The PDK used here is IHP SG13G2 with a modified .lib file: the timing, capacitance and power values were changed, while the .lef, .gds and wire RC files are unchanged. All results below are for the modified .lib, and differ from what the original PDK gives.

**config.mk**
```make
export PLATFORM = ihp-sg13g2
export DESIGN_NAME = core_run_ctrl
export DESIGN_NICKNAME = d
export VERILOG_FILES = /design/src/rtl/core_run_ctrl_pkg.sv /design/src/rtl/run_cycle_counter.sv /design/src/rtl/core_run_ctrl.sv
export SDC_FILE = /design/constraint.sdc
export NUM_CORES = 1
export LEC_CHECK = 0
export BUFFER_PORTS_ARGS = -buffer_cell sg13g2_buf_2
export CAP_MARGIN = 20
export CORE_MARGIN = 20
export CORE_UTILIZATION = 32
export DETAILED_ROUTE_END_ITERATION = 12
export GPL_ROUTABILITY_DRIVEN = 0
export LIB_FILES = /design/modified/sg13g2_stdcell_typ_1p20V_25C.lib
export REMOVE_ABC_BUFFERS = 1
export SYNTH_ARGS = -nofsm -noshare
export SYNTH_HDL_FRONTEND = slang
export SYNTH_HIERARCHICAL = 1
export SYNTH_SLANG_ARGS = --single-unit
```
**constraint.sdc**
```tcl
create_clock -name clk -period 3 [get_ports clk]
set_input_delay 0.6 -clock clk [delete_from_list [all_inputs] [get_ports clk]]
set_output_delay 0.6 -clock clk [all_outputs]
set_load 0.01 [all_outputs]
```
**src/rtl/core_run_ctrl_pkg.sv**
```systemverilog
// -----------------------------------------------------------------------------
// core_run_pkg
// Shared definitions for the core run controller:
//   - run_state_t : controller FSM encoding (3 bits)
//   - OPC_ECALL / OPC_EBREAK : the two encodings that end a run
//   - is_halt_opc() : matches either halting encoding
// -----------------------------------------------------------------------------
package core_run_pkg;

    typedef enum logic [2:0] {
        IDLE    = 3'd0,
        RESET   = 3'd1,
        RUN     = 3'd2,
        HALT    = 3'd3,
        TIMEOUT = 3'd4
    } run_state_t;

    localparam logic [31:0] OPC_ECALL  = 32'h0000_0073;
    localparam logic [31:0] OPC_EBREAK = 32'h0010_0073;

    // Exact 32-bit match: these are full-word system encodings, so any
    // other funct12/rs1/rd value (e.g. 0x00200073) must not stop the run.
    function automatic logic is_halt_opc(input logic [31:0] op);
        return (op == OPC_ECALL) || (op == OPC_EBREAK);
    endfunction

endpackage

```
**src/rtl/run_cycle_counter.sv**
```systemverilog
// -----------------------------------------------------------------------------
// run_cycle_counter
// Saturating up-counter with synchronous clear, count enable and a
// terminal-value compare. Used both for the core reset hold time and for
// the run-cycle budget.
// Ports:
//   clk   in   clock, rising edge
//   rst   in   asynchronous reset, active low (count -> 0)
//   clr   in   synchronous clear (wins over en)
//   en    in   count enable; holds at all-ones once reached
//   cnt   out  current count (registered)
//   term  out  high while cnt == TERM
// -----------------------------------------------------------------------------
module run_cycle_counter #(
    parameter int              W    = 32,
    parameter longint unsigned TERM = 0
) (
    input  logic         clk,
    input  logic         rst,
    input  logic         clr,
    input  logic         en,
    output logic [W-1:0] cnt,
    output logic         term
);

    localparam logic [W-1:0] TERM_V = W'(TERM);

    always_ff @(posedge clk or negedge rst) begin
        if (!rst) begin
            cnt <= '0;
        end else if (clr) begin
            cnt <= '0;
        end else if (en && (cnt != '1)) begin
            cnt <= cnt + W'(1);
        end
    end

    assign term = (cnt == TERM_V);

endmodule

```
**src/rtl/core_run_ctrl.sv**
```systemverilog
// -----------------------------------------------------------------------------
// core_run_ctrl
// Run controller for the single-cycle core: holds the core in reset for
// RST_HOLD cycles after start, lets it run, and stops it on ECALL/EBREAK
// or when the run-cycle budget (MAX_CYCLES, 0 = unlimited) is used up.
// Repeated runs are started with start; abort returns to IDLE at any time.
//
// Optional build macro CORE_RUN_SIG_EN adds a rotate-xor PC trace
// signature output (sig) for comparing executions against golden values.
//
// Ports:
//   clk          in   clock, rising edge
//   rst          in   asynchronous reset, active low
//   start        in   begin a run (honoured in IDLE/HALT/TIMEOUT only)
//   abort        in   force IDLE next cycle (beats start)
//   instr_valid  in   instr/pc valid this cycle
//   instr        in   instruction executing in the core
//   pc           in   PC of instr
//   core_rst     out  active-high reset to the core
//   core_en      out  core clock enable
//   busy         out  high in RESET or RUN
//   done         out  high in HALT or TIMEOUT
//   timed_out    out  high in TIMEOUT
//   cycle_cnt    out  RUN cycles elapsed (saturating, frozen after stop)
//   halt_pc      out  PC of the halting instruction
//   sig          out  PC trace signature (CORE_RUN_SIG_EN only)
// -----------------------------------------------------------------------------
module core_run_ctrl
    import core_run_pkg::*;
#(
    parameter int unsigned RST_HOLD   = 3,
    parameter int unsigned MAX_CYCLES = 1024,
    parameter int          CNT_W      = 32,
    parameter int          PC_W       = 32,
    parameter int          INSTR_W    = 32
) (
    input  logic               clk,
    input  logic               rst,
    input  logic               start,
    input  logic               abort,
    input  logic               instr_valid,
    input  logic [INSTR_W-1:0] instr,
    input  logic [PC_W-1:0]    pc,
    output logic               core_rst,
    output logic               core_en,
    output logic               busy,
    output logic               done,
    output logic               timed_out,
    output logic [CNT_W-1:0]   cycle_cnt,
    output logic [PC_W-1:0]    halt_pc
`ifdef CORE_RUN_SIG_EN
    ,
    output logic [PC_W-1:0]    sig
`endif
);

    // ------------------------------------------------------------------
    // Elaboration-time parameter checks
    // ------------------------------------------------------------------
    generate
        if (INSTR_W < 32) begin : g_bad_instr_w
            $error("core_run_ctrl: INSTR_W must be at least 32");
        end
        if (RST_HOLD < 1) begin : g_bad_rst_hold
            $error("core_run_ctrl: RST_HOLD must be at least 1");
        end
    endgenerate

    // Hold counter counts 0 .. RST_HOLD-1 while in RESET; the width covers
    // RST_HOLD so RST_HOLD=1 still gets a 1-bit counter.
    localparam int              HOLD_W   = $clog2(RST_HOLD + 1);
    localparam longint unsigned HOLD_END = longint'(RST_HOLD) - 1;
    localparam logic            TO_EN    = (MAX_CYCLES != 0);
    localparam longint unsigned RUN_END  = TO_EN ? (longint'(MAX_CYCLES) - 1) : 0;

    run_state_t  state, next;
    logic        go;
    logic        halt_hit;
    logic        hold_done;
    logic        run_limit;
    logic        run_stay;
    logic [HOLD_W-1:0] hold_cnt;

    // next-cycle values of the registered status outputs
    logic        nxt_core_rst, nxt_core_en, nxt_busy, nxt_done, nxt_timed_out;

    // A start only counts outside RESET/RUN and only when abort is quiet.
    assign go       = start && !abort &&
                      ((state == IDLE) || (state == HALT) || (state == TIMEOUT));
    assign halt_hit = instr_valid && is_halt_opc(instr[31:0]);
    assign run_stay = (state == RUN) && (next == RUN);

    // ------------------------------------------------------------------
    // Counters
    // ------------------------------------------------------------------
    run_cycle_counter #(
        .W    (HOLD_W),
        .TERM (HOLD_END)
    ) u_hold_cnt (
        .clk  (clk),
        .rst  (rst),
        .clr  (go),
        .en   (state == RESET),
        .cnt  (hold_cnt),
        .term (hold_done)
    );

    // Only cycles that stay in RUN advance the count, so the value seen
    // alongside the halting/terminal cycle is the one left frozen.
    run_cycle_counter #(
        .W    (CNT_W),
        .TERM (RUN_END)
    ) u_run_cnt (
        .clk  (clk),
        .rst  (rst),
        .clr  (go),
        .en   (run_stay),
        .cnt  (cycle_cnt),
        .term (run_limit)
    );

    // ------------------------------------------------------------------
    // FSM
    // ------------------------------------------------------------------
    always_ff @(posedge clk or negedge rst) begin
        if (!rst) begin
            state <= IDLE;
        end else begin
            state <= next;
        end
    end

    always_comb begin
        next = state;
        case (state)
            IDLE:    if (go) next = RESET;
            RESET:   if (hold_done) next = RUN;
            RUN: begin
                // halt beats timeout when both land on the same cycle
                if (halt_hit)                next = HALT;
                else if (TO_EN && run_limit) next = TIMEOUT;
            end
            HALT,
            TIMEOUT: if (go) next = RESET;
            default: next = IDLE;
        endcase
        if (abort) next = IDLE;

        // Outputs are decoded from the next state and registered, so they
        // change on the same edge as the state itself.
        nxt_core_rst  = (next == IDLE) || (next == RESET);
        nxt_core_en   = (next == RUN);
        nxt_busy      = (next == RESET) || (next == RUN);
        nxt_done      = (next == HALT) || (next == TIMEOUT);
        nxt_timed_out = (next == TIMEOUT);
    end

    always_ff @(posedge clk or negedge rst) begin
        if (!rst) begin
            core_rst  <= 1'b1;
            core_en   <= 1'b0;
            busy      <= 1'b0;
            done      <= 1'b0;
            timed_out <= 1'b0;
        end else begin
            core_rst  <= nxt_core_rst;
            core_en   <= nxt_core_en;
            busy      <= nxt_busy;
            done      <= nxt_done;
            timed_out <= nxt_timed_out;
        end
    end

    // ------------------------------------------------------------------
    // Halt PC capture: cleared by a new run, kept across abort
    // ------------------------------------------------------------------
    always_ff @(posedge clk or negedge rst) begin
        if (!rst) begin
            halt_pc <= '0;
        end else if (go) begin
            halt_pc <= '0;
        end else if ((state == RUN) && (next == HALT)) begin
            halt_pc <= pc;
        end
    end

`ifdef CORE_RUN_SIG_EN
    // ------------------------------------------------------------------
    // PC trace signature: rotate left by one, xor in the retired PC.
    // Only RUN cycles contribute, so it freezes along with cycle_cnt.
    // ------------------------------------------------------------------
    always_ff @(posedge clk or negedge rst) begin
        if (!rst) begin
            sig <= '0;
        end else if (go) begin
            sig <= '0;
        end else if ((state == RUN) && instr_valid) begin
            sig <= {sig[PC_W-2:0], sig[PC_W-1]} ^ pc;
        end
    end
`endif

endmodule

```
**ihp-sg13g2_excerpts/config.mk**
```make
# Some lines of ihp-sg13g2/config.mk
# A value set with ?= is a default, which the design's own settings replace.
export DONT_USE_CELLS += \
sg13g2_lgcp_1 \
sg13g2_sighold \
sg13g2_slgcp_1 \
sg13g2_dfrbp_2
export MIN_ROUTING_LAYER    ?= Metal2
export MAX_ROUTING_LAYER    ?= Metal5
```
**ihp-sg13g2_excerpts/tech.lef**
```lef
# Some lines of ihp-sg13g2/lef/sg13g2_tech.lef
LAYER Metal2
  TYPE ROUTING ;
  DIRECTION VERTICAL ;
  PITCH 0.48 ;
  WIDTH 0.20 ;
END Metal2
LAYER Metal3
  TYPE ROUTING ;
  DIRECTION HORIZONTAL ;
  PITCH 0.42 ;
  WIDTH 0.20 ;
END Metal3
LAYER Metal4
  TYPE ROUTING ;
  DIRECTION VERTICAL ;
  PITCH 0.48 ;
  WIDTH 0.20 ;
END Metal4
LAYER Metal5
  TYPE ROUTING ;
  DIRECTION HORIZONTAL ;
  PITCH 0.42 ;
  WIDTH 0.20 ;
END Metal5
# Some lines of ihp-sg13g2/lef/sg13g2_stdcell.lef
SITE CoreSite
  CLASS CORE ;
  SIZE 0.48 BY 3.78 ;
END CoreSite
```
**ihp-sg13g2_excerpts/setRC.tcl**
```tcl
# Some lines of ihp-sg13g2/setRC.tcl
# kohm/um and pF/um, for estimates until the routed wires are extracted.
set_layer_rc -layer Metal2 -resistance 2.53519E-03 -capacitance 1.69121E-04
set_layer_rc -layer Metal3 -resistance 1.54329E-03 -capacitance 1.82832E-04
set_layer_rc -layer Metal4 -resistance 6.31424E-04 -capacitance 1.66454E-04
set_layer_rc -layer Metal5 -resistance 6.84051E-04 -capacitance 8.57431E-05
set_wire_rc -signal -resistance 2.07259E-03 -capacitance 1.73072E-04
set_wire_rc -clock -resistance 2.48603E-03 -capacitance 1.44812E-04
```
**ihp-sg13g2_excerpts/modified/cells.lib**
```liberty
/* modified .lib: these are not the original PDK's values */
/* An excerpt, not the whole library; the values are the modified ones that the flow read. Cells:
   for some kinds of gate, the type with the most instances after synthesis of run 1. Some cells of
   the worst setup path after synthesis of run 1 are included. Delay tables are given for some arcs
   of that path, cut to the rows and columns near its slews and loads. Where several tables fit an
   arc's edges, the slowest sets its delay; tables that set no delay on this path are left out.
   Further tables are examples, with their first few index points only. Everything else is left out.
   */
/* /design/modified/sg13g2_stdcell_typ_1p20V_25C.lib (modified) */
library (sg13g2_stdcell_typ_1p20V_25C) {
  delay_model : table_lookup;
  capacitive_load_unit (1,pf);
  leakage_power_unit : "1pW";
  time_unit : "1ns";
  voltage_unit : "1V";
  nom_voltage : 1.2;
  power_lut_template (POWER_7x7ds1) {
    variable_1 : input_transition_time;
    variable_2 : total_output_net_capacitance;
  }
  lu_table_template (TIMING_DELAY_7x7ds1) {
    variable_1 : input_net_transition;
    variable_2 : total_output_net_capacitance;
  }
  power_lut_template (passive_POWER_7x1ds1) {
    variable_1 : input_transition_time;
  }
  cell (sg13g2_a21oi_1) {
    area : 9.072;
    cell_leakage_power : 157.978;
    pin (Y) {
      direction : "output";
      function : "!((A1*A2)+B1)";
      timing () {
        related_pin : "A1";
        timing_sense : negative_unate;
        timing_type : combinational;
        cell_rise (TIMING_DELAY_7x7ds1) {
          index_1 ("0.0186, 0.0966, 0.174");
          index_2 ("0.001, 0.0234, 0.039");
          values ( \
            "0.0464411, 0.176916, 0.266049", \
            "0.0719213, 0.20905, 0.298603", \
            "0.0858692, 0.236067, 0.326759" \
          );
        }
      }
    }
    pin (A1) {
      direction : "input";
      capacitance : 0.00310434;
    }
    pin (A2) {
      direction : "input";
      capacitance : 0.00314097;
    }
    pin (B1) {
      direction : "input";
      capacitance : 0.00296464;
    }
  }
  cell (sg13g2_and4_1) {
    area : 14.5152;
    cell_leakage_power : 437.498;
    pin (X) {
      direction : "output";
      function : "(A*B*C*D)";
      timing () {
        related_pin : "A";
        timing_sense : positive_unate;
        timing_type : combinational;
        cell_rise (TIMING_DELAY_7x7ds1) {
          index_1 ("0.0186, 0.0966, 0.174");
          index_2 ("0.001, 0.0234");
          values ( \
            "0.160434, 0.277276", \
            "0.202843, 0.320652", \
            "0.237479, 0.356582" \
          );
        }
      }
    }
    pin (A) {
      direction : "input";
      capacitance : 0.0020143;
    }
    pin (B) {
      direction : "input";
      capacitance : 0.00212142;
    }
    pin (C) {
      direction : "input";
      capacitance : 0.00211751;
    }
    pin (D) {
      direction : "input";
      capacitance : 0.00212428;
    }
  }
  cell (sg13g2_buf_1) {
    area : 7.2576;
    cell_leakage_power : 285.721;
    pin (X) {
      direction : "output";
      function : "A";
      timing () {
        related_pin : "A";
        timing_sense : positive_unate;
        timing_type : combinational;
        cell_fall (TIMING_DELAY_7x7ds1) {
          index_1 ("0.0186, 0.0966, 0.174");
          index_2 ("0.001, 0.0234");
          values ( \
            "0.0695618, 0.142416", \
            "0.112835, 0.18762", \
            "0.139156, 0.215772" \
          );
        }
      }
    }
    pin (A) {
      direction : "input";
      capacitance : 0.00165227;
    }
  }
  cell (sg13g2_dfrbpq_1) {
    area : 48.9888;
    cell_leakage_power : 944.455;
    pin (Q) {
      direction : "output";
      function : "IQ";
      timing () {
        related_pin : "CLK";
        timing_sense : non_unate;
        timing_type : rising_edge;
        cell_rise (TIMING_DELAY_7x7ds1) {
          index_1 ("0.0186, 0.0966, 0.174");
          index_2 ("0.001, 0.0234, 0.039");
          values ( \
            "0.143807, 0.203832, 0.243682", \
            "0.178372, 0.238926, 0.278883", \
            "0.201988, 0.26243, 0.302377" \
          );
        }
      }
    }
    pin (CLK) {
      direction : "input";
      capacitance : 0.00279738;
      internal_power () {
        rise_power (passive_POWER_7x1ds1) {
          index_1 ("0.0186, 0.0966, 0.174");
          values ( \
            "0.0142504, 0.013752, 0.0137861" \
          );
        }
      }
    }
    pin (D) {
      direction : "input";
      capacitance : 0.00143382;
    }
    pin (RESET_B) {
      direction : "input";
      capacitance : 0.00513753;
    }
    ff (IQ,IQN) {
      clear : "RESET_B'";
      clocked_on : "CLK";
      next_state : "D";
    }
  }
  cell (sg13g2_inv_1) {
    area : 5.4432;
    cell_leakage_power : 112.776;
    pin (Y) {
      direction : "output";
      function : "!(A)";
      timing () {
        related_pin : "A";
        timing_sense : negative_unate;
        timing_type : combinational;
        cell_rise (TIMING_DELAY_7x7ds1) {
          index_1 ("0.0186, 0.0966");
          index_2 ("0.001, 0.0234, 0.039");
          values ( \
            "0.0283793, 0.117158, 0.176829", \
            "0.0549701, 0.175783, 0.237832" \
          );
        }
      }
    }
    pin (A) {
      direction : "input";
      capacitance : 0.00243733;
    }
  }
  cell (sg13g2_mux2_1) {
    area : 18.144;
    cell_leakage_power : 519.775;
    pin (X) {
      direction : "output";
      function : "(!S*A0)+(S*A1)";
      timing () {
        related_pin : "S";
        timing_sense : negative_unate;
        timing_type : combinational;
        when : "(A0 * !A1)";
        cell_fall (TIMING_DELAY_7x7ds1) {
          index_1 ("0.0966, 0.174, 0.3294");
          index_2 ("0.001, 0.0234, 0.039");
          values ( \
            "0.21843, 0.302256, 0.348292", \
            "0.245448, 0.329124, 0.37535", \
            "0.284203, 0.367999, 0.414097" \
          );
        }
      }
    }
    pin (A0) {
      direction : "input";
      capacitance : 0.00258591;
    }
    pin (A1) {
      direction : "input";
      capacitance : 0.00268269;
    }
    pin (S) {
      direction : "input";
      capacitance : 0.00469679;
    }
  }
  cell (sg13g2_nand3_1) {
    area : 9.072;
    cell_leakage_power : 217.962;
    pin (Y) {
      direction : "output";
      function : "!(A*B*C)";
      timing () {
        related_pin : "A";
        timing_sense : negative_unate;
        timing_type : combinational;
        cell_fall (TIMING_DELAY_7x7ds1) {
          index_1 ("0.0186, 0.0966, 0.174, 0.3294");
          index_2 ("0.001, 0.0234");
          values ( \
            "0.0522762, 0.214489", \
            "0.0826105, 0.258326", \
            "0.101904, 0.300272", \
            "0.128694, 0.370336" \
          );
        }
      }
      internal_power () {
        related_pin : "C";
        rise_power (POWER_7x7ds1) {
          index_1 ("0.0186, 0.0966, 0.174");
          index_2 ("0.001, 0.0234, 0.039");
          values ( \
            "0.0020024, 0.00201255, 0.00197882", \
            "0.00182163, 0.0019217, 0.00191677", \
            "0.00187262, 0.00187368, 0.00190075" \
          );
        }
      }
    }
    pin (A) {
      direction : "input";
      capacitance : 0.0025342;
    }
    pin (B) {
      direction : "input";
      capacitance : 0.00264835;
    }
    pin (C) {
      direction : "input";
      capacitance : 0.00262167;
    }
  }
  cell (sg13g2_nor2_1) {
    area : 7.2576;
    cell_leakage_power : 199.016;
    pin (Y) {
      direction : "output";
      function : "!(A+B)";
    }
    pin (A) {
      direction : "input";
      capacitance : 0.00218929;
    }
    pin (B) {
      direction : "input";
      capacitance : 0.00210172;
    }
  }
  cell (sg13g2_nor3_1) {
    area : 9.072;
    pin (Y) {
      direction : "output";
      function : "!(A+B+C)";
      timing () {
        related_pin : "A";
        timing_sense : negative_unate;
        timing_type : combinational;
        cell_rise (TIMING_DELAY_7x7ds1) {
          index_1 ("0.0186, 0.0966");
          index_2 ("0.001, 0.0234");
          values ( \
            "0.118221, 0.424427", \
            "0.157604, 0.466595" \
          );
        }
      }
    }
    pin (A) {
      direction : "input";
      capacitance : 0.00216791;
    }
    pin (B) {
      direction : "input";
      capacitance : 0.00217603;
    }
    pin (C) {
      direction : "input";
      capacitance : 0.00208711;
    }
  }
  cell (sg13g2_nor4_1) {
    area : 10.8864;
    pin (Y) {
      direction : "output";
      function : "!(A+B+C+D)";
      timing () {
        related_pin : "D";
        timing_sense : negative_unate;
        timing_type : combinational;
        cell_rise (TIMING_DELAY_7x7ds1) {
          index_1 ("0.0186, 0.0966");
          index_2 ("0.001, 0.0234, 0.039");
          values ( \
            "0.109775, 0.524653, 0.807102", \
            "0.14744, 0.563886, 0.847655" \
          );
        }
      }
    }
    pin (A) {
      direction : "input";
      capacitance : 0.00215046;
    }
    pin (B) {
      direction : "input";
      capacitance : 0.00216216;
    }
    pin (C) {
      direction : "input";
      capacitance : 0.00214008;
    }
    pin (D) {
      direction : "input";
      capacitance : 0.00203946;
    }
  }
  cell (sg13g2_o21ai_1) {
    area : 9.072;
    cell_leakage_power : 221.62;
    pin (Y) {
      direction : "output";
      function : "!((A1+A2)*B1)";
      timing () {
        related_pin : "A1";
        timing_sense : negative_unate;
        timing_type : combinational;
        cell_rise (TIMING_DELAY_7x7ds1) {
          index_1 ("0.0186, 0.0966, 0.174");
          index_2 ("0.001, 0.0234, 0.039");
          values ( \
            "0.0735256, 0.24599, 0.364082", \
            "0.104883, 0.281635, 0.400039", \
            "0.125272, 0.312142, 0.430979" \
          );
        }
      }
      internal_power () {
        related_pin : "B1";
        rise_power (POWER_7x7ds1) {
          index_1 ("0.0186, 0.0966");
          index_2 ("0.001, 0.0234");
          values ( \
            "0.0022785, 0.00296946", \
            "0.00207216, 0.00265191" \
          );
        }
      }
    }
    pin (A1) {
      direction : "input";
      capacitance : 0.00370871;
    }
    pin (A2) {
      direction : "input";
      capacitance : 0.00367466;
    }
    pin (B1) {
      direction : "input";
      capacitance : 0.00353059;
    }
  }
  cell (sg13g2_or3_1) {
    area : 12.7008;
    cell_leakage_power : 217.023;
    pin (X) {
      direction : "output";
      function : "(A+B+C)";
      timing () {
        related_pin : "A";
        timing_sense : positive_unate;
        timing_type : combinational;
        cell_rise (TIMING_DELAY_7x7ds1) {
          index_1 ("0.0186, 0.0966");
          index_2 ("0.001, 0.0234, 0.039");
          values ( \
            "0.0910245, 0.186398, 0.248029", \
            "0.148673, 0.244603, 0.306177" \
          );
        }
      }
    }
    pin (A) {
      direction : "input";
      capacitance : 0.00223104;
    }
    pin (B) {
      direction : "input";
      capacitance : 0.00217376;
    }
    pin (C) {
      direction : "input";
      capacitance : 0.00206665;
    }
  }
}
```
The following results are with the modified .lib, not the original.
Cells and area after synthesis of run 1, for the excerpt's cell types
Instances and area: dfrbpq_1 (count 73, total area 3576.2 µm²); inv_1 (count 48, total area 261.3 µm²); o21ai_1 (count 47, total area 426.4 µm²); nand3_1 (count 45, total area 408.2 µm²); nor2_1 (count 31, total area 225.0 µm²); nor4_1 (count 22, total area 239.5 µm²); a21oi_1 (count 18, total area 163.3 µm²); mux2_1 (count 16, total area 290.3 µm²); nor3_1 (count 11, total area 99.8 µm²); or3_1 (count 8, total area 101.6 µm²); buf_1 (count 8, total area 58.1 µm²); and4_1 (count 4, total area 58.1 µm²); other types (19) (count 99, total area 1224.7 µm²); all cells (count 430, total area 7132.4 µm²).

Worst setup path after synthesis of run 1, arc by arc
No wires, ideal clock.

Kind: in2reg. Input arrival: 0.6000 ns.

Arc by arc: nor3_1 (pins A->Y, edge in and out fall->rise, input slew 0.0000 ns, fanout 1, output load 0.0028 pF, arc delay 0.1336 ns, output arrival 0.7336 ns); buf_4 (pins A->X, edge in and out rise->rise, input slew 0.1264 ns, fanout 9, output load 0.0270 pF, arc delay 0.1924 ns, output arrival 0.9260 ns); nand2_1 (pins A->Y, edge in and out rise->fall, input slew 0.0633 ns, fanout 2, output load 0.0054 pF, arc delay 0.0761 ns, output arrival 1.0021 ns); nor4_1 (pins D->Y, edge in and out fall->rise, input slew 0.0604 ns, fanout 1, output load 0.0017 pF, arc delay 0.1425 ns, output arrival 1.1446 ns); buf_1 (pins A->X, edge in and out rise->rise, input slew 0.1486 ns, fanout 7, output load 0.0177 pF, arc delay 0.1936 ns, output arrival 1.3382 ns); nand3_1 (pins A->Y, edge in and out rise->fall, input slew 0.1096 ns, fanout 3, output load 0.0079 pF, arc delay 0.1414 ns, output arrival 1.4796 ns); buf_1 (pins A->X, edge in and out fall->fall, input slew 0.1320 ns, fanout 10, output load 0.0228 pF, arc delay 0.1983 ns, output arrival 1.6780 ns); nor4_1 (pins A->Y, edge in and out fall->rise, input slew 0.1044 ns, fanout 1, output load 0.0047 pF, arc delay 0.2889 ns, output arrival 1.9668 ns); mux2_1 (pins S->X, edge in and out rise->fall, input slew 0.2329 ns, fanout 1, output load 0.0014 pF, arc delay 0.2618 ns, output arrival 2.2286 ns).

Arrival: 2.2286 ns. Data required time: 2.8850 ns. Slack: 0.6564 ns.

The following results are with the modified .lib, not the original.
==> results.tsv, run 1 <==
stage	metric	value	unit
die	rows	38	
worst_setup_path	cp_data_arrival_time	2930	ps
die	fp.dieH	189	µm
clock_tree	clk_pin_slew	40	ps
die	die_x	189	µm
synthesis	syn_avg_cell_area	16.6	µm²
die	tapCellCount	0	
routing	route.detailed.drc	0	
global_routing	grt_use_total	6.29	%
clock_tree	tritoncts	built	
place	detailed_place.area	8300	µm²
synthesis	ys_warn_count	5	
finish	final_area	9180	µm²
routing	via_per_inst	6.14	
routing	drt-wirelength-per-cell	27.8	µm
job	cap_violations	0	
sta	maxSlewHeadroom	69.7	%
die	start_util	33.4	%
status	outcome	complete, but fails checks	
sta	skew	6.01	ps
worst_setup_path	worstPathRequired	3240	ps
power_and_ir_drop	peakVddDrop	0.00492	V
clock_tree	postCtsHoldBufs	0	
finish	area_growth	28.7	%
worst_setup_path	r2r-start	u_run_cnt/cnt[10]	
sta	fmax	372	MHz
finish	drive_gt1_share	28.8	%
finish	nNetsFinal	676	
worst_setup_path	rrSetupSlack	310	ps
power_and_ir_drop	p_leak	1710	nW
routing	wirelength	17000	µm
global_routing	antenna_found_initial	0	
die	core-area	21400	µm²
sta	drv_fanout	1	
place	io_buffer_count	136	
sta	finalMaxSlewViolations	0	
synthesis	synthDistinctLibCells	31	
finish	layout_common_cells	138 x buf_2, 73 x dfrbpq_1, 48 x inv_1	
min_path	hold_start	u_hold_cnt/cnt[1]	
sta	setup_violations	0	
die	dieArea	35800	µm²
sta	rsz0062_at_grt	false	
worst_setup_path	startpoint	u_run_cnt/cnt[10]	
global_routing	grt_max_degree	17	
synthesis	syn_inst	430	
global_routing	grt_pass1_wl	25800	µm
synthesis	syn_area	7130	µm²
clock_tree	clk_path_buf_depth	2	
place	dp_hpwl	13700	µm
die	io_pins	138	
global_routing	grt-ovfl-total	0	
routing	drtAntennaViolNets	0	
sta	finalHoldViolations	0	
clock_tree	cts-root-buf	buf_8	
routing	drt_first_pass_iters	4	
worst_setup_path	end_kind	flip-flop	
routing	via_count	3758	
finish	fin_util	43.0	%
finish	antennaDiodeCount	0	
worst_setup_path	start_kind	flip-flop	
clock_tree	clk_latency	350	ps
clock_tree	clock-sinks	73	
global_routing	grt_pass1_vias	3813	
routing	dr.first_iter.drc_count	197	
synthesis	yosysSeqAreaShare	50.1	%
sta	holdWs	295	ps
sta	fin_crit	2690	ps
worst_setup_path	path_class	flip-flop to flip-flop	
clock_tree	cts_buffers	17	
sta	worstMarginPinSlew	761	ps
status	failed_checks	fanout limit	
min_path	hold_path_class	flip-flop to flip-flop	
sta	fin_crit_sh	89.7	%
synthesis	synth-seq-cells	73	
power_and_ir_drop	power_density	399	nW/µm²
power_and_ir_drop	total_power	3.66	mW
clock_tree	cts_max_level	4	
finish	mostFrequentLayoutCell	buf_2	
worst_setup_path	crit_fanout	8	
==> layer usage <==
metal | wire [µm] | track usage [%] | vias to the layer above
Metal1 | - | - | 1923
Metal4 | 423 | 0.0868 | 2
Metal3 | 8050 | 10.4 | 91
Metal5 | 12 | 0 | -
Metal2 | 8530 | 15.2 | 1742
==> sequential cells by signal, summed over array words and instances, names as in the netlist <==
name            cells
state               3
core_en             1
halt_pc            32
u_hold_cnt/cnt      2
core_rst            1
busy                1
done                1
u_run_cnt/cnt      32
==> report_power, final <==
group / switching, mW / internal, mW
clock network: 0.299 / 1.32
registers: 0.0197 / 1.81
logic: 0.0943 / 0.120
total: 0.413 / 3.25
==> critical path: stages, from the launching register on <==
cell and delay, ps:
dfrbpq_1 240, nor4_1 130, nand4_1 100, nor4_1 80, and2_1 170, nor2_1 170
a21oi_1 90, nor4_1 280, buf_1 210, buf_1 240, nand2_1 140, inv_1 110
nand4_1 150, nor3_1 210, mux2_1 260
==> stage by stage <==
stage | TNS [ps] | setup WS, ps | std cells
detailed placement | 0 | 128 | 586
CTS | 0 | 210 | 610
global route | 0 | 13.4 | 612
finish | 0 | 310 | 612
floorplan | -49730 | -1820 | 410
global placement | 0 | 122 | 586
==> cells by family after synthesis <==
family	synth area share [%]
mux	4.07
flops	50.1
buf+inv	8.65
simple gates	28.1
compound gates	9.06
==> final timing paths <==
path | end | cells past startpoint
worst min register to register | u_hold_cnt/cnt[1] | 2
worst max-delay path | u_run_cnt/cnt[30] | 14
worst min-delay path | u_hold_cnt/cnt[1] | 2
min in group asynchronous | halt_pc[7] | 1
max in group asynchronous | u_run_cnt/cnt[13] | 3
worst max register to register | u_run_cnt/cnt[30] | 14
==> layout make-up <==
cell class / count / area (µm²)
clock buffers: 24 / 851
fillers: 1316 / 12200
inverters: 48 / 261
multi-input cells: 289 / 2950
flip-flops and latches: 73 / 3580
repair buffers: 178 / 1540
==> Yosys cell counts <==
| cell type | instances | area (µm²) |
|---|---|---|
| buf_4 | 4 | 58.1 |
| o21ai_1 | 47 | 426 |
| nor4_1 | 22 | 240 |
| a221oi_1 | 2 | 29.0 |
| inv_1 | 48 | 261 |
| or3_2 | 6 | 87.1 |
| buf_16 | 3 | 136 |
| a21oi_2 | 1 | 14.5 |
| or4_1 | 4 | 58.1 |
| buf_8 | 4 | 94.3 |
| nand3b_1 | 3 | 38.1 |
| or3_1 | 8 | 102 |
| a21o_1 | 1 | 12.7 |
| and3_1 | 1 | 12.7 |
| buf_2 | 1 | 9.07 |
| mux2_1 | 16 | 290 |
| and2_1 | 3 | 27.2 |
| nand2b_1 | 3 | 27.2 |
| nand3_1 | 45 | 408 |
| and4_1 | 4 | 58.1 |
| nor4_2 | 5 | 109 |
| nor2b_1 | 19 | 172 |
| nand2_1 | 21 | 152 |
| nor2_2 | 1 | 10.9 |
| nor3_1 | 11 | 99.8 |
| a21oi_1 | 18 | 163 |
| buf_1 | 8 | 58.1 |
| or2_1 | 5 | 45.4 |
| dfrbpq_1 | 73 | 3580 |
| nand4_1 | 12 | 131 |
| nor2_1 | 31 | 225 |
==> what timing repair did <==
action	CTS	global route
endpoints found under the setup margin	0	4
gates resized for setup	0	1
setup buffers	0	2
Note: power is estimated with default switching activity, not from simulation.
==> run 2: changes to the inputs <==
--- a/config.mk
+++ b/config.mk
@@ -5,6 +5,7 @@
 export SDC_FILE = /design/constraint.sdc
 export NUM_CORES = 1
 export LEC_CHECK = 0
+export ABC_AREA = 1
 export BUFFER_PORTS_ARGS = -buffer_cell sg13g2_buf_2
 export CAP_MARGIN = 20
 export CORE_MARGIN = 20
The following results are with the modified .lib, not the original.
==> results.tsv, run 2 <==
stage	metric	value	unit	change
synthesis	syn_avg_cell_area	14.2	µm²	was 16.6 µm²
routing	via_per_inst	5.47		was 6.14
status	failed_checks	fanout limit, setup timing		was fanout limit
worst_setup_path	cp_top_family	simple AND/OR/NAND/NOR gates		unchanged
finish	layout_common_cells	141 x buf_2, 124 x buf_1, 90 x nand2_1		was 138 x buf_2, 73 x dfrbpq_1, 48 x inv_1
sta	fmax	300	MHz	was 372 MHz
synthesis	synthDistinctLibCells	29		was 31
clock_tree	clk_pin_slew	40	ps	about the same
worst_setup_path	cp_data_arrival_time	3560	ps	was 2930 ps
synthesis	yosys_most_used_dff	dfrbpq_1		unchanged
power_and_ir_drop	peakVddDrop	0.00752	V	was 0.00492 V
sta	setup_slack	-329	ps	was 310 ps
die	dieArea	37300	µm²	was 35800 µm²
clock_tree	tritoncts	built		unchanged
worst_setup_path	crit_fanout	8		unchanged
sta	finalHoldViolations	0		unchanged
sta	worstMarginPinSlew	354	ps	was 761 ps
routing	drtAntennaViolNets	0		unchanged
finish	ff_latch_area	3580	µm²	unchanged
synthesis	synth_area_leaders	dfrbpq_1 48%, nand2_1 12%, nand3_1 8.7%, nor2_1 5.0%, nand2_2 4.6%		was dfrbpq_1 50%, o21ai_1 6.0%, nand3_1 5.7%, mux2_1 4.1%, inv_1 3.7%
place	dpl_worst_slack	-264	ps	was 128 ps
sta	setup_violations	32		was 0
die	tapCellCount	0		unchanged
synthesis	syn_area	7500	µm²	was 7130 µm²
die	io_pins	138		unchanged
synthesis	syn_inst	530		was 430
clock_tree	clk_path_buf_depth	2		unchanged
synthesis	yosysTopAreaCellShare	47.7	%	was 50.1%
power_and_ir_drop	p_leak	1720	nW	was 1710 nW
worst_setup_path	rr_worst_depth	21		was 14
routing	drt_first_pass_iters	4		unchanged
die	die_x	193	µm	was 189 µm
routing	drt-wirelength-per-cell	23.5	µm	was 27.8 µm
finish	multiInputGateArea	3430	µm²	was 2950 µm²
min_path	hold_start	halt_pc[15]		was u_hold_cnt/cnt[1]
worst_setup_path	path_class	flip-flop to flip-flop		unchanged
job	cap_violations	0		unchanged
die	core-area	22500	µm²	was 21400 µm²
worst_setup_path	path_cells	nand3_1, nor2b_2, nand4_1, buf_1, nor2b_2, nand4_1, nor2b_2, nand4_1, nor3_2, nand4_1, nor2b_2, nand4_1, nor2b_2, nand4_1, nor2b_2, nand4_1, nand2_2, nand2_2, buf_8, nand2_1, nand2_1		was nor4_1, nand4_1, nor4_1, and2_1, nor2_1, a21oi_1, nor4_1, buf_1, buf_1, nand2_1, inv_1, nand4_1, nor3_1, mux2_1
place	io_buffer_count	136		unchanged
synthesis	synth.most_common_cell	nand2_1		was dfrbpq_1
sta	maxSlewHeadroom	85.9	%	was 69.7%
worst_setup_path	crit_slowest_cell	nand4_1		was nor4_1
finish	nNetsFinal	873		was 676
routing	dr.first_iter.drc_count	271		was 197
finish	antennaDiodeCount	0		unchanged
worst_setup_path	start_kind	flip-flop		unchanged
power_and_ir_drop	power_density	345	nW/µm²	was 399 nW/µm²
min_path	min_path_cells	2		unchanged
routing	wirelength	19000	µm	was 17000 µm
global_routing	grt_use_total	6.66	%	was 6.29%
worst_setup_path	reg2reg_to	u_run_cnt/cnt[1]		was u_run_cnt/cnt[30]
synthesis	synth_top_area_cell	dfrbpq_1		unchanged
global_routing	grt_max_degree	17		unchanged
finish	area_growth	41.4	%	was 28.7%
routing	route.detailed.drc	0		unchanged
die	rows	39		was 38
worst_setup_path	worstPathRequired	3240	ps	about the same
sta	fin_crit_sh	111	%	was 89.7%
worst_setup_path	r2r-start	u_run_cnt/cnt[1]		was u_run_cnt/cnt[10]
worst_setup_path	crit_buf_inv	2		was 3
global_routing	grt-ovfl-total	0		unchanged
sta	holdWs	290	ps	was 295 ps
clock_tree	cts_max_level	4		unchanged
sta	rsz0062_at_grt	true		was false
worst_setup_path	rrSetupSlack	-330	ps	was 310 ps
synthesis	synthTopCellsByCount	126 x nand2_1, 73 x dfrbpq_1, 72 x nand3_1		was 73 x dfrbpq_1, 48 x inv_1, 47 x o21ai_1
min_path	hold_path_class	flip-flop to flip-flop		unchanged
routing	via_count	4423		was 3758
synthesis	ys_warn_count	5		unchanged
worst_setup_path	crit_top_cell	nand4_1		was nor4_1
sta	finalMaxSlewViolations	0		unchanged
synthesis	synth-seq-cells	73		unchanged
clock_tree	clk_latency	350	ps	about the same
finish	fillerInstances	1367		was 1316
die	start_util	33.3	%	was 33.4%
die	fp.dieH	193	µm	was 189 µm
worst_setup_path	end_kind	flip-flop		unchanged
place	dp_hpwl	14500	µm	was 13700 µm
global_routing	grt_pass1_vias	4272		was 3813
clock_tree	cts_buffers	17		unchanged
global_routing	grt_pass1_wl	28200	µm	was 25800 µm
clock_tree	clock-sinks	73		unchanged
clock_tree	cts-root-buf	buf_8		unchanged
synthesis	yosysSeqAreaShare	47.7	%	was 50.1%
finish	drive_gt1_share	33.9	%	was 28.8%
sta	fin_crit	3330	ps	was 2690 ps
sta	drv_fanout	1		unchanged
status	outcome	complete, but fails checks		unchanged
finish	mostFrequentLayoutCell	buf_2		unchanged
min_path	hold_end	halt_pc[15]		was u_hold_cnt/cnt[1]
global_routing	antenna_found_initial	0		unchanged
sta	skew	5.56	ps	was 6.01 ps
finish	reg_top3	halt_pc (32), u_run_cnt/cnt (32), state (3)		unchanged
worst_setup_path	slowest_delay	210	ps	was 280 ps
-- run 2: cell types whose count changed after synthesis, moves of 11 or more --
cell	delta
nand2b_1	+11
nand3_1	+27
nor4_1	-17
nor2b_1	-13
nand2_2	+32
nand2_1	+105
o21ai_1	-33
nor2_1	+21
mux2_1	-16
-- run 2: what timing repair did --
| action | 4_1_cts | 5_1_grt |
|---|---|---|
| resized for setup | 10 | 52 |
| endpoints found under the setup margin | 38 | 54 |
| setup buffers | 65 | 15 |
| hold buffers | 0 | 0 |
| pin swaps | 6 | 14 |
-- run 2: final cells by class --
class	count	share of cell area (%)
sequential	73	33.7
timing repair buffer	276	22.6
multi-input combinational	377	32.3
inverter	59	3.37
clock buffer	24	8.02
-- run 2: kinds of logic after synthesis --
| logic type | share of synthesized area, % |
|---|---|
| AND/OR/NAND/NOR | 39.6 |
| flip-flops | 47.7 |
| buffers and inverters | 8.76 |
| AO/OA/AOI/OAI | 3.58 |
| XOR/XNOR | 0.387 |
-- run 2: worst max path at each step --
stage	from	to	slack, ps	cells past startpoint
2_1_floorplan	u_run_cnt/cnt[1]	u_run_cnt/cnt[10]	-610	19
3_3_place_gp	u_run_cnt/cnt[2]	u_run_cnt/cnt[16]	-200	20
3_5_place_dp	u_run_cnt/cnt[1]	u_run_cnt/cnt[1]	-260	20
4_1_cts	u_run_cnt/cnt[2]	u_run_cnt/cnt[18]	-180	20
5_1_grt	u_run_cnt/cnt[1]	u_run_cnt/cnt[16]	-640	21
6_report	u_run_cnt/cnt[1]	u_run_cnt/cnt[1]	-330	21
-- run 2: per-stage QoR --
stage | power (mW) | util, % | instance area (µm²) | TNS [ps] | cells
finish | 3.66 | 47.1 | 10600 | -9180 | 809
global route | 3.75 | 47.1 | 10600 | -20470 | 809
CTS | 3.66 | 45.8 | 10300 | -4910 | 800
detailed placement | 2.03 | 39.7 | 8940 | -6930 | 713
global placement | 2.02 | 39.7 | 8940 | -5300 | 713
floorplan | 1.90 | - | 7200 | -18030 | 509
-- run 2: power by group --
part	total (mW)	internal [mW]	switching [mW]
sequential	1.79	1.77	0.0216
clock	1.62	1.32	0.301
combinational	0.247	0.130	0.117
total	3.66	3.22	0.440
-- run 2: worst reg2reg max path, stage by stage, from the launching register on --
cell and delay [ps]:
dfrbpq_1 170, nand3_1 140, nor2b_2 120, nand4_1 160, buf_1 150, nor2b_2 80
nand4_1 160, nor2b_2 130, nand4_1 190, nor3_2 200, nand4_1 180, nor2b_2 120
nand4_1 170, nor2b_2 130, nand4_1 200, nor2b_2 120, nand4_1 210, nand2_2 130
nand2_2 180, buf_8 180, nand2_1 50, nand2_1 70
-- run 2: metal layers --
metal | vias to the layer above | wire, µm | global-route usage (%) | share of wire, %
Metal5 | - | 0 | 0 | 0
Metal4 | 0 | 1030 | 0.446 | 5.4
Metal3 | 162 | 7590 | 10.0 | 40
Metal2 | 1962 | 10400 | 17.0 | 55
Metal1 | 2299 | - | - | -
==> run 3: changes to the inputs <==
==> constraint.sdc (replaced) <==
create_clock -name clk -period 4 [get_ports clk]
set_input_delay 0.8 -clock clk [delete_from_list [all_inputs] [get_ports clk]]
set_output_delay 0.8 -clock clk [all_outputs]
set_load 0.01 [all_outputs]
The following results are with the modified .lib, not the original.
==> results.tsv, run 3 (same netlist as run 2, synthesis figures left out) <==
stage	metric	value	unit	change
status	outcome	complete, but fails checks		unchanged
status	failed_checks	fanout limit		was fanout limit, setup timing
sta	finalMaxSlewViolations	0		unchanged
global_routing	grt_pass1_vias	3998		was 4272
routing	wirelength	17900	µm	was 19000 µm
worst_setup_path	crit_slowest_cell	nor3_2		was nand4_1
sta	fin_crit	3870	ps	was 3330 ps
job	cap_violations	0		unchanged
finish	antennaDiodeCount	0		unchanged
worst_setup_path	rr_worst_depth	32		was 21
worst_setup_path	crit_fanout	6		was 8
finish	fin_cells	751		was 809
worst_setup_path	start_kind	flip-flop		unchanged
worst_setup_path	crit_top_cell	buf_1		was nand4_1
clock_tree	cts-root-buf	buf_8		unchanged
min_path	hold_start	halt_pc[21]		was halt_pc[15]
min_path	hold_path_class	flip-flop to flip-flop		unchanged
finish	nNetsFinal	815		was 873
global_routing	grt_pass1_wl	26800	µm	was 28200 µm
sta	setup_violations	0		was 32
die	rows	39		unchanged
global_routing	grt_max_degree	17		unchanged
die	tapCellCount	0		unchanged
finish	drive_gt1_share	30.0	%	was 33.9%
power_and_ir_drop	total_power	2.72	mW	was 3.66 mW
sta	fin_crit_sh	96.9	%	was 111%
die	dieArea	37300	µm²	unchanged
power_and_ir_drop	p_leak	1790	nW	was 1720 nW
worst_setup_path	reg2reg_to	u_run_cnt/cnt[19]		was u_run_cnt/cnt[1]
place	dp_hpwl	14300	µm	was 14500 µm
clock_tree	clk_latency	350	ps	about the same
worst_setup_path	r2r-start	u_run_cnt/cnt[0]		was u_run_cnt/cnt[1]
worst_setup_path	end_kind	flip-flop		unchanged
global_routing	grt_use_total	6.37	%	was 6.66%
power_and_ir_drop	peakVddDrop	0.00416	V	was 0.00752 V
routing	dr.first_iter.drc_count	211		was 271
worst_setup_path	startpoint	u_run_cnt/cnt[0]		was u_run_cnt/cnt[1]
routing	drt_first_pass_iters	6		was 4
die	start_util	33.3	%	unchanged
die	core-area	22500	µm²	unchanged
clock_tree	clock-sinks	73		unchanged
finish	fillerInstances	1390		was 1367
finish	mostFrequentLayoutCell	buf_2		unchanged
die	io_pins	138		unchanged
die	fp.dieH	193	µm	unchanged
worst_setup_path	slowest_delay	290	ps	was 210 ps
sta	finalHoldViolations	0		unchanged
sta	drv_fanout	1		unchanged
global_routing	grt-ovfl-total	0		unchanged
worst_setup_path	endpoint	u_run_cnt/cnt[19]		was u_run_cnt/cnt[1]
place	io_buffer_count	136		unchanged
worst_setup_path	cp_data_arrival_time	4110	ps	was 3560 ps
finish	area_growth	32.0	%	was 41.4%
worst_setup_path	worstPathRequired	4240	ps	was 3240 ps
sta	fmax	258	MHz	was 300 MHz
routing	drtAntennaViolNets	0		unchanged
worst_setup_path	rrSetupSlack	130	ps	was -330 ps
clock_tree	tritoncts	built		unchanged
die	die_x	193	µm	unchanged
clock_tree	clk_path_buf_depth	2		unchanged
sta	maxSlewHeadroom	81.2	%	was 85.9%
worst_setup_path	path_class	flip-flop to flip-flop		unchanged
routing	via_count	4131		was 4423
place	dp.cells	696		was 713
routing	route.detailed.drc	0		unchanged
routing	drt-wirelength-per-cell	23.9	µm	was 23.5 µm
routing	via_per_inst	5.50		was 5.47
clock_tree	cts_max_level	4		unchanged
finish	layout_common_cells	139 x buf_2, 126 x nand2_1, 79 x buf_1		was 141 x buf_2, 124 x buf_1, 90 x nand2_1
sta	skew	2.88	ps	was 5.56 ps
finish	reg_top3	halt_pc (32), u_run_cnt/cnt (32), state (3)		unchanged
power_and_ir_drop	power_density	275	nW/µm²	was 345 nW/µm²
finish	fin_util	44.0	%	was 47.1%
clock_tree	cts_buffers	17		unchanged
clock_tree	clk_pin_slew	40	ps	about the same
clock_tree	postCtsHoldBufs	0		unchanged
sta	worstMarginPinSlew	470	ps	was 354 ps
global_routing	antenna_found_initial	0		unchanged
run 3: cell count changes in the layout (fill, tap and decap cells not counted), sizes merged:
cell	change
buf	-58
run 3: worst min-delay path by stage:
stage,end,slack [ps],depth (start not counted)
2_1_floorplan,u_hold_cnt/cnt[1],270,2
3_3_place_gp,halt_pc[14],280,2
3_5_place_dp,halt_pc[21],280,2
4_1_cts,halt_pc[21],290,2
5_1_grt,u_hold_cnt/cnt[1],310,2
6_report,halt_pc[21],290,2
run 3: stage by stage:
step	setup slack (ps)	hold WS, ps	setup TNS, ps	instance area (µm²)
global route	-148	306	-758	9900
detailed placement	153	279	0	8810
CTS	135	289	0	9660
finish	126	289	0	9900
floorplan	388	274	0	7200
global placement	329	276	0	8810
run 3: metal layers:
layer   wire, µm  part of all wire, %  global-route usage [%]
Metal5         0                    0                       0
Metal3      7430                   41                    9.57
Metal2      9950                   55                    16.7
Metal4       544                  3.0                       0
run 3: power breakdown:
group | internal (mW) | total (mW) | switching [mW]
Sequential | 1.33 | 1.34 | 0.0182
Combinational | 0.0857 | 0.164 | 0.0786
Clock | 0.990 | 1.21 | 0.222
Total | 2.40 | 2.72 | 0.318
run 3: final cells by class:
cell class / instances / area, µm² / area share (%)
clock buffer: 24 / 851 / 8.60
inverter: 59 / 359 / 3.63
multi-input combinational: 377 / 3270 / 33.1
sequential: 73 / 3580 / 36.2
timing repair buffer: 218 / 1830 / 18.5
run 3: critical path, delay by kind of cell (launching register included):
| family | cells | cell delay [ps] |
|---|---|---|
| buffers and inverters | 18 | 1630 |
| flip-flops | 1 | 200 |
| AND/OR/NAND/NOR | 14 | 1940 |
run 3: repair_timing:
action | CTS | global route
setup buffers | 0 | 31
setup endpoints to repair | 0 | 31
gates resized for setup | 0 | 5
